===== src/rtl/spi_tx_feeder.sv =====
// -----------------------------------------------------------------------------
// spi_tx_feeder
//
// Feeds 7-bit frames from a small transmit FIFO to a downstream SPI master
// using a send/done handshake. A byte is latched onto data_in and send is
// raised. The byte is popped, and frames_sent is incremented, when the master
// reports done. The next frame may start only after done has fallen again.
//
// Optional feature (compile-time macro SPI_GAP_EN):
//   When SPI_GAP_EN is defined, a GAP state enforces GAP_CYCLES idle cycles
//   after done falls and before the next frame can start. When it is
//   undefined, RELEASE returns straight to IDLE.
//
// Parameters:
//   DEPTH       FIFO depth in 7-bit entries (power of two, 2..16)
//   GAP_CYCLES  idle cycles between frames when SPI_GAP_EN is defined (1..255)
//
// Ports:
//   clk          in   1      sole clock, rising-edge
//   rst          in   1      synchronous, active-high reset
//   wr_data      in   7      byte to transmit
//   wr_valid     in   1      wr_data is valid
//   wr_ready     out  1      FIFO can accept (write = wr_valid & wr_ready)
//   data_in      out  7      frame data to the SPI master
//   send         out  1      start-frame request to the SPI master
//   done         in   1      frame-complete from the SPI master
//   busy         out  1      FIFO non-empty or frame in progress
//   fifo_count   out  CW     FIFO entries currently held
//   frames_sent  out  8      completed-frame counter (wraps 255 -> 0)
// -----------------------------------------------------------------------------
module spi_tx_feeder #(
  parameter int DEPTH      = 4,
  parameter int GAP_CYCLES = 2
) (
  input  logic                     clk,
  input  logic                     rst,
  input  logic [6:0]               wr_data,
  input  logic                     wr_valid,
  output logic                     wr_ready,
  output logic [6:0]               data_in,
  output logic                     send,
  input  logic                     done,
  output logic                     busy,
  output logic [$clog2(DEPTH):0]   fifo_count,
  output logic [7:0]               frames_sent
);

  localparam int AW = $clog2(DEPTH);
  localparam int CW = AW + 1;
  localparam logic [CW-1:0] FULL_COUNT  = CW'(DEPTH);
  localparam logic [CW-1:0] EMPTY_COUNT = CW'(0);
  localparam logic [CW-1:0] ONE_COUNT   = CW'(1);
  localparam logic [AW-1:0] ZERO_PTR    = AW'(0);
  localparam logic [AW-1:0] ONE_PTR     = AW'(1);

  // Reject illegal configurations at elaboration time.
  if ((DEPTH < 2) || (DEPTH > 16) || ((DEPTH & (DEPTH - 1)) != 0) ||
      (GAP_CYCLES < 1) || (GAP_CYCLES > 255)) begin : g_bad_param
    $error("spi_tx_feeder: DEPTH must be a power of two in 2..16 and GAP_CYCLES in 1..255");
  end

  typedef enum logic [1:0] {
    ST_IDLE    = 2'd0,
    ST_REQ     = 2'd1,
    ST_RELEASE = 2'd2,
    ST_GAP     = 2'd3
  } state_t;

  // FIFO storage and bookkeeping
  logic [6:0]    mem_r [DEPTH];
  logic [AW-1:0] wr_ptr_r;
  logic [AW-1:0] rd_ptr_r;
  logic [CW-1:0] count_r;
  logic [CW-1:0] count_next_s;

  // Handshake and FSM state
  state_t        state_r;
  logic          send_r;
  logic [6:0]    data_r;
  logic [7:0]    frames_r;
`ifdef SPI_GAP_EN
  logic [7:0]    gap_cnt_r;
`endif

  logic          wr_ready_s;
  logic          push_s;
  logic          pop_s;

  // Full flag is derived purely from the registered count, so wr_ready never
  // depends on same-cycle inputs.
  assign wr_ready_s = (count_r != FULL_COUNT);

  // A write happens on a valid/ready handshake; the head is popped on the
  // single cycle in which REQ observes done.
  always_comb begin
    push_s = 1'b0;
    pop_s  = 1'b0;
    if (wr_valid && wr_ready_s) begin
      push_s = 1'b1;
    end else begin
      push_s = 1'b0;
    end
    if ((state_r == ST_REQ) && done) begin
      pop_s = 1'b1;
    end else begin
      pop_s = 1'b0;
    end
  end

  // Next FIFO occupancy; a simultaneous push and pop cancel out.
  always_comb begin
    count_next_s = count_r;
    case ({push_s, pop_s})
      2'b10:   count_next_s = count_r + ONE_COUNT;
      2'b01:   count_next_s = count_r - ONE_COUNT;
      default: count_next_s = count_r;
    endcase
  end

  // FIFO data array write port. Reset blocks a coincident write.
  always_ff @(posedge clk) begin
    if (!rst && push_s) begin
      mem_r[wr_ptr_r] <= wr_data;
    end
  end

  // FIFO pointers and occupancy counter.
  always_ff @(posedge clk) begin
    if (rst) begin
      wr_ptr_r <= ZERO_PTR;
      rd_ptr_r <= ZERO_PTR;
      count_r  <= EMPTY_COUNT;
    end else begin
      if (push_s) begin
        wr_ptr_r <= wr_ptr_r + ONE_PTR;
      end
      if (pop_s) begin
        rd_ptr_r <= rd_ptr_r + ONE_PTR;
      end
      count_r <= count_next_s;
    end
  end

  // Frame sequencer: IDLE -> REQ -> RELEASE [-> GAP] -> IDLE.
  // data_in is only loaded when leaving IDLE, so it stays stable for the
  // whole of REQ. A done that is still high in IDLE blocks a new frame.
  always_ff @(posedge clk) begin
    if (rst) begin
      state_r   <= ST_IDLE;
      send_r    <= 1'b0;
      data_r    <= 7'd0;
      frames_r  <= 8'd0;
`ifdef SPI_GAP_EN
      gap_cnt_r <= 8'd0;
`endif
    end else begin
      case (state_r)
        ST_IDLE: begin
          if ((count_r != EMPTY_COUNT) && !done) begin
            data_r  <= mem_r[rd_ptr_r];
            send_r  <= 1'b1;
            state_r <= ST_REQ;
          end else begin
            send_r  <= 1'b0;
          end
        end
        ST_REQ: begin
          if (done) begin
            // frames_sent wraps naturally from 255 to 0.
            frames_r <= frames_r + 8'd1;
            send_r   <= 1'b0;
            state_r  <= ST_RELEASE;
          end else begin
            send_r   <= 1'b1;
          end
        end
        ST_RELEASE: begin
          send_r <= 1'b0;
          if (!done) begin
`ifdef SPI_GAP_EN
            gap_cnt_r <= 8'(GAP_CYCLES);
            state_r   <= ST_GAP;
`else
            state_r   <= ST_IDLE;
`endif
          end
        end
        ST_GAP: begin
          send_r <= 1'b0;
`ifdef SPI_GAP_EN
          // One cycle per count; leave once the counter reaches zero.
          if (gap_cnt_r <= 8'd1) begin
            gap_cnt_r <= 8'd0;
            state_r   <= ST_IDLE;
          end else begin
            gap_cnt_r <= gap_cnt_r - 8'd1;
          end
`else
          // Unreachable without the gap feature; recover to IDLE.
          state_r <= ST_IDLE;
`endif
        end
        default: begin
          send_r  <= 1'b0;
          state_r <= ST_IDLE;
        end
      endcase
    end
  end

  assign wr_ready    = wr_ready_s;
  assign data_in     = data_r;
  assign send        = send_r;
  assign fifo_count  = count_r;
  assign frames_sent = frames_r;
  assign busy        = (count_r != EMPTY_COUNT) | (state_r != ST_IDLE);

endmodule


===== config.mk =====
export PLATFORM = ihp-sg13g2
export DESIGN_NAME = spi_tx_feeder
export DESIGN_NICKNAME = d
export VERILOG_FILES = /design/src/rtl/spi_tx_feeder.sv
export SDC_FILE = /design/constraint.sdc
export NUM_CORES = 1
export LEC_CHECK = 0
export ABC_AREA = 1
export ABC_CLOCK_PERIOD_IN_PS = 1600
export BUFFER_PORTS_ARGS = -buffer_cell sg13g2_buf_2
export CORE_UTILIZATION = 30
export DETAILED_ROUTE_END_ITERATION = 8
export GPL_TIMING_DRIVEN = 0
export PLACE_DENSITY_LB_ADDON = 0.25
export SLEW_MARGIN = 20
export SYNTH_ARGS = -nofsm -noshare
export SYNTH_HDL_FRONTEND = slang
export SYNTH_SLANG_ARGS = --single-unit

===== constraint.sdc =====
create_clock -name clk -period 1.6 [get_ports clk]
set_clock_uncertainty 0.15 [all_clocks]
set_input_delay 0.08 -clock clk [delete_from_list [all_inputs] [get_ports clk]]
set_output_delay 0.08 -clock clk [all_outputs]
set_load 0.02 [all_outputs]

==> results of run 1 <==
## cell families after synthesis
kind of cell              count (synthesis)  share of synthesized area, %
buffers and inverters                    47                          7.33
other                                     1                         0.162
xor gates and xnor gates                  2                         0.648
DFF                                      53                          58.0
and+or+nand+nor                          89                          16.9
AOI/OAI and AO/OA                        84                          17.0
## metal layers
metal | global-route usage, % | routed length (um) | vias up
Metal1 | - | - | 1128
Metal2 | 10.7 | 4290 | 845
Metal3 | 8.00 | 3750 | 6
Metal4 | 0 | 7 | 0
Metal5 | 0 | 0 | -
## worst min path at each step
stage | startpoint | endpoint | cells past startpoint
2_1_floorplan | done | send | 1
3_3_place_gp | done | state_r[0] | 2
3_5_place_dp | done | state_r[0] | 2
4_1_cts | data_in[5] | data_in[5] | 2
5_1_grt | mem_r[0][3] | mem_r[0][3] | 2
6_report | data_in[0] | data_in[0] | 2
## power breakdown
group          total, mW  switching (mW)  internal [mW]
clock              0.498           0.284          0.213
combinational      0.480           0.281          0.199
sequential          2.23          0.0910           2.14
total               3.21           0.656           2.55
## worst max-delay path, cell delays in order, from the launching register on
cell      delay (ns)
dfrbpq_1        0.24
nor2_2          0.14
nand2_2         0.08
nand2_2         0.08
nor2_2          0.04
nand3_1         0.04
buf_2           0.11
buf_4           0.11
buf_1           0.18
nand2_1         0.09
o21ai_1         0.05
## area by class of cell
cell class	count	area, sq um
buffer	14	143
clock buffer	9	131
clock inverter	3	16.3
fill	944	8690
inverter	33	187
multi-input combinational	175	1550
sequential	53	2600
tie	53	385
timing repair buffer	53	535
## sequential cells by signal (all words and copies together), names as in the netlist
name,cells
mem_r,28
frames_sent,8
data_in,7
fifo_count,3
rd_ptr_r,2
state_r,2
wr_ptr_r,2
send,1
## through the flow
step                setup slack [ns]  power (mW)
floorplan                      0.378        2.56
global placement               0.302        2.70
detailed placement            0.0137        2.72
CTS                           0.0163        3.24
global route                  0.0226        3.36
finish                         0.167        3.21
## placed cells by master (no fill, tap or decap), types with 10 or more instances in the layout
cell,netlist,routed
buf_4,4,13
inv_1,32,34
nor2_1,16,16
tiehi,1,53
buf_2,7,40
dlygate4sd3_1,0,10
dfrbpq_1,53,53
nand2_1,37,37
o21ai_1,63,63
a21oi_1,21,21
buf_1,3,13
## timing repair
item,in CTS,in global routing
endpoints found under the setup margin,1,12
hold endpoints to repair,36,0
gates resized for setup,1,2
hold buffers,10,0
setup buffers,0,1
cloned,0,0
==> impl_metrics.json, run 1 <==
{
  "drv_fanout": 0,
  "vias_per_cell": 5.04,
  "htree_levels": 3,
  "antenna_found_initial": 0,
  "path_max_fanout": 8,
  "relSlewSlack_pct": 91.1,
  "yosys-top-cells-area": "dfrbpq_1, o21ai_1, nand2_1, a21oi_1, inv_1",
  "layout-drive-gt1-share_pct": 17.0,
  "globalRoute.totalOverflow": 0,
  "synth_common_cells": "o21ai_1, dfrbpq_1, nand2_1",
  "cts.path.max_buffers": 2,
  "setup.worst_path.end": "mem_r[1][5]",
  "p_leak_nw": 558,
  "place_area_sq_um": 5220,
  "die_w_um": 157,
  "yosysWarnings": 1,
  "report.final.slew_viol_count": 0,
  "postSynthCellCount": 276,
  "cts.sinks": 53,
  "crit_type": "register to register",
  "status": "completed",
  "finalCoreUtilization_pct": 38.9,
  "tightest_slew_ns": 0.224,
  "fmax_mhz": 698,
  "start_kind": "register",
  "synth.distinct_cells": 23,
  "hold_viol_final": 0,
  "ir_drop_mv": 5.49,
  "synth_area_sq_um": 4480,
  "r2r_cells": 10,
  "grt_max_degree": 9,
  "yosys.area.top_type_share_pct": 58.0,
  "min_period_ns": 1.43,
  "wl_per_cell_um": 20.5,
  "synth_seq_cells": 53,
  "rsz0062_at_grt": "false",
  "setup_tns_ns": 0,
  "setup_viol": 0,
  "antenna_cells": 0,
  "dieArea_sq_um": 24700,
  "numCtsBuffers": 9,
  "synth.most_common_cell": "o21ai_1",
  "dp_hpwl_mm": 6.26,
  "wl_mm": 8.04,
  "hold_ws_ns": 0.142,
  "drv_cap": 0,
  "place_congestion": 0.462,
  "drtPass1Iterations": 4,
  "rows": 31,
  "finalCritPeriodShare_pct": 89.5,
  "numPortBuffers": 31,
  "grt_pass1_vias": 2138,
  "start_util_pct": 31.5,
  "route.detailed.drc": 0,
  "synth.avg_cell_area_sq_um": 16.2,
  "clockRootBuffer": "buf_4",
  "fin_cells": 393,
  "grt_pass1_wl_mm": 12.8,
  "fin_area_sq_um": 5540,
  "r2r_end": "mem_r[1][5]",
  "taps": 0,
  "p_per_area_nw_per_um2": 579,
  "track_usage_pct": 4.61,
  "first_iter_violations": 60,
  "cp-startpoint": "fifo_count[0]",
  "synth-seq-area-share_pct": 58.0,
  "die_h_um": 157,
  "yosys.area.top_type": "dfrbpq_1",
  "area_growth_pct": 23.7,
  "dr_total_vias": 1979,
  "arrival_ns": 1.39,
  "nets": 403,
  "ant_nets": 0,
  "cts_tree": "done",
  "min_path_type": "register to register",
  "core_sq_um": 14200,
  "required_ns": 1.55,
  "reg2reg_from": "fifo_count[0]",
  "dp_cells": 370,
  "reg2reg_slack_ns": 0.17,
  "io-pin-count": 32,
  "clk_pin_slew_ns": 0.05,
  "synthFlopType": "dfrbpq_1",
  "worstSetupEndpointType": "register",
  "clkLatencyLatePin_ns": 0.23
}
(Power assumes the default switching activity.)
==> run 2: changes to the inputs <==
- ABC_AREA: 1 -> not set
==> run 2 against run 1 <==
Net effect: cell count is 21% lower; global-route usage is 0.60 points lower; clock-buffer cell count stayed put; critical path depth is 5 lower; utilization is 0.52 points lower; sequential share of layout area is 0.64 points higher; critical endpoint is now state_r[0]; synthesized cell count is 27% lower; largest power group unchanged; worst hold slack better by 0.0059 ns; sequential power hardly changed; first-iteration DRC count is 8.3% higher.
==> impl_metrics.json, run 2 <==
{
  "cp.depth": 5,
  "die_w_um": 157,
  "r2r_cells": 5,
  "cts.sinks": 53,
  "track_usage_pct": 4.01,
  "wl_mm": 6.75,
  "yosys-top-cells-area": "dfrbpq_1, mux2_1, mux4_1, xnor2_1, nand2_1",
  "yosys.area.top_type": "dfrbpq_1",
  "drtPass1Iterations": 4,
  "dieArea_sq_um": 24600,
  "layout-drive-gt1-share_pct": 15.8,
  "globalRoute.totalOverflow": 0,
  "largest_reg_flops": 28,
  "reg2reg_slack_ns": 0.15,
  "path_max_fanout": 8,
  "area_growth_pct": 22.5,
  "p_switching_uw": 539,
  "synth-seq-area-share_pct": 58.2,
  "p_clk_share_pct": 16.1,
  "switching_share_pct": 17.3,
  "start_util_pct": 31.3,
  "place_congestion": 0.452,
  "rsz0062_at_grt": "false",
  "rows": 31,
  "drv_fanout": 0,
  "dp_cells": 287,
  "finalCritPeriodShare_pct": 90.7,
  "pwr-share-seq_pct": 70.9,
  "max_stage_delay_ns": 0.38,
  "grt_pass1_wl_mm": 10.7,
  "cts_tree": "done",
  "min_path_type": "register to register",
  "crit_family": "buffers and inverters",
  "clkLatencyLatePin_ns": 0.24,
  "cp-startpoint": "fifo_count[0]",
  "cp_num_buf_inv": 2,
  "synth_common_cells": "dfrbpq_1, mux2_1, nand2_1",
  "required_ns": 1.58,
  "synth_seq_cells": 53,
  "setup_viol": 0,
  "first_iter_violations": 65,
  "ant_nets": 0,
  "dr_total_vias": 1569,
  "arrival_ns": 1.43,
  "status": "completed",
  "io-pin-count": 32,
  "synth.most_common_cell": "dfrbpq_1",
  "wl_per_cell_um": 21.8,
  "vias_per_cell": 5.06,
  "grt_pass1_vias": 1725,
  "relSlewSlack_pct": 88.8,
  "clockRootBuffer": "buf_4",
  "postSynthCellCount": 201,
  "worst_slack_ns": 0.149,
  "tightest_slew_ns": 0.280,
  "fmax_mhz": 689,
  "grt_max_degree": 9,
  "cts.path.max_buffers": 2,
  "layout_common_cells": "dfrbpq_1, tiehi, buf_2, mux2_1, nand2_1",
  "route.detailed.drc": 0,
  "report.final.slew_viol_count": 0,
  "regMostFlops": "mem_r",
  "setup.worst_path.end": "state_r[0]",
  "numPortBuffers": 30,
  "synthFlopType": "dfrbpq_1",
  "ir_drop_mv": 5.80,
  "min_period_ns": 1.45,
  "reg2reg_from": "fifo_count[0]",
  "drv_cap": 0,
  "pwr-share-comb_pct": 13.0,
  "yosysWarnings": 1,
  "synth.avg_cell_area_sq_um": 22.2,
  "r2r_end": "state_r[0]",
  "crit_path_top_delay_cell": "dlygate4sd3_1",
  "dp_slack_ns": 0.257,
  "die_h_um": 157,
  "worstSetupEndpointType": "register",
  "cp_cell_sequence": "buf_1 > nor3_1 > nor2b_1 > nor4_1 > dlygate4sd3_1",
  "antenna_found_initial": 0,
  "core_sq_um": 14200,
  "fin_cells": 310,
  "start_kind": "register",
  "nets": 320,
  "antenna_cells": 0,
  "dp_hpwl_mm": 4.91,
  "numCtsBuffers": 9,
  "clk_pin_slew_ns": 0.05,
  "synth.distinct_cells": 29,
  "postCtsSetupRepairBufs": 0,
  "setup_tns_ns": 0,
  "p_leak_nw": 572,
  "p_per_area_nw_per_um2": 571,
  "intPower_mw": 2.58,
  "htree_levels": 3,
  "yosys.area.top_type_share_pct": 58.2,
  "hold_viol_final": 0,
  "taps": 0,
  "crit_type": "register to register",
  "synth_area_sq_um": 4460
}
## run 2: cell count changes after synthesis, moves of 7 or more
cell	change
o21ai_1	-62
mux2_1	+28
inv_1	-24
nand2_1	-19
a21oi_1	-13
xnor2_1	+13
mux4_1	+7
## run 2: repair_timing
action                                 in CTS  in global routing
resized for setup                           0                  0
hold buffers                               11                  0
endpoints found under the hold margin      34                  0
## run 2: how the worst min path moves through the flow
stage          startpoint    endpoint  slack [ns]  cells past startpoint
2_1_floorplan        done        send      -0.009                      1
3_3_place_gp         done  state_r[0]         0.1                      2
3_5_place_dp         done  state_r[0]         0.1                      2
4_1_cts        data_in[1]  data_in[1]        0.15                      2
5_1_grt        data_in[2]  data_in[2]        0.17                      2
6_report       data_in[1]  data_in[1]        0.15                      2
## run 2: power groups by stage
stage	Sequential (mW)	Combinational (mW)	Clock (mW)
final	2.22	0.405	0.502
after global routing	2.24	0.450	0.577
after global placement	2.25	0.375	0
after floorplan	2.24	0.277	0
after CTS	2.22	0.411	0.526
after detailed placement	2.24	0.390	0
## run 2: cells by family after synthesis
group	after synthesis	synth area share, %
AND/OR/NAND/NOR	67	13.2
flip-flops	53	58.2
multiplexers	35	17.4
buffers and inverters	20	4.03
XOR/XNOR	14	4.56
AO/OA/AOI/OAI	11	2.44
other	1	0.163
## run 2: per-stage QoR
stage | hold WS (ns) | utilization [%] | power [mW] | area, sq um
5_1_grt | 0.168 | 38.4 | 3.26 | 5460
6_report | 0.148 | 38.4 | 3.12 | 5460
4_1_cts | 0.153 | 38.4 | 3.15 | 5460
2_1_floorplan | -0.00856 | - | 2.52 | 4840
3_5_place_dp | 0.0991 | 36.1 | 2.63 | 5140
3_3_place_gp | 0.0957 | 35.9 | 2.62 | 5110
## run 2: area by class of cell
| class | count | area (sq um) |
|---|---|---|
| Buffer | 11 | 129 |
| Sequential cell | 53 | 2600 |
| Fill cell | 888 | 8770 |
| Timing Repair Buffer | 45 | 481 |
| Clock inverter | 3 | 16.3 |
| Tie cell | 53 | 385 |
| Multi-Input combinational cell | 127 | 1680 |
| Clock buffer | 9 | 131 |
| Inverter | 9 | 50.8 |
## run 2: per-layer routing
metal   GRT usage, %  vias up  share of wire (%)  routed length (um)
Metal1             -      902                  -                   -
Metal2          9.51      660                 53                3610
Metal3          6.80        7                 46                3110
Metal4             0        0               0.39                  26
Metal5             0        -                  0                   0
## run 2: worst register-to-register path, stage by stage, from the launching register on
cell           delay (ns)
dfrbpq_1             0.19
buf_1                0.15
nor3_1               0.22
nor2b_1              0.19
nor4_1               0.06
dlygate4sd3_1        0.38
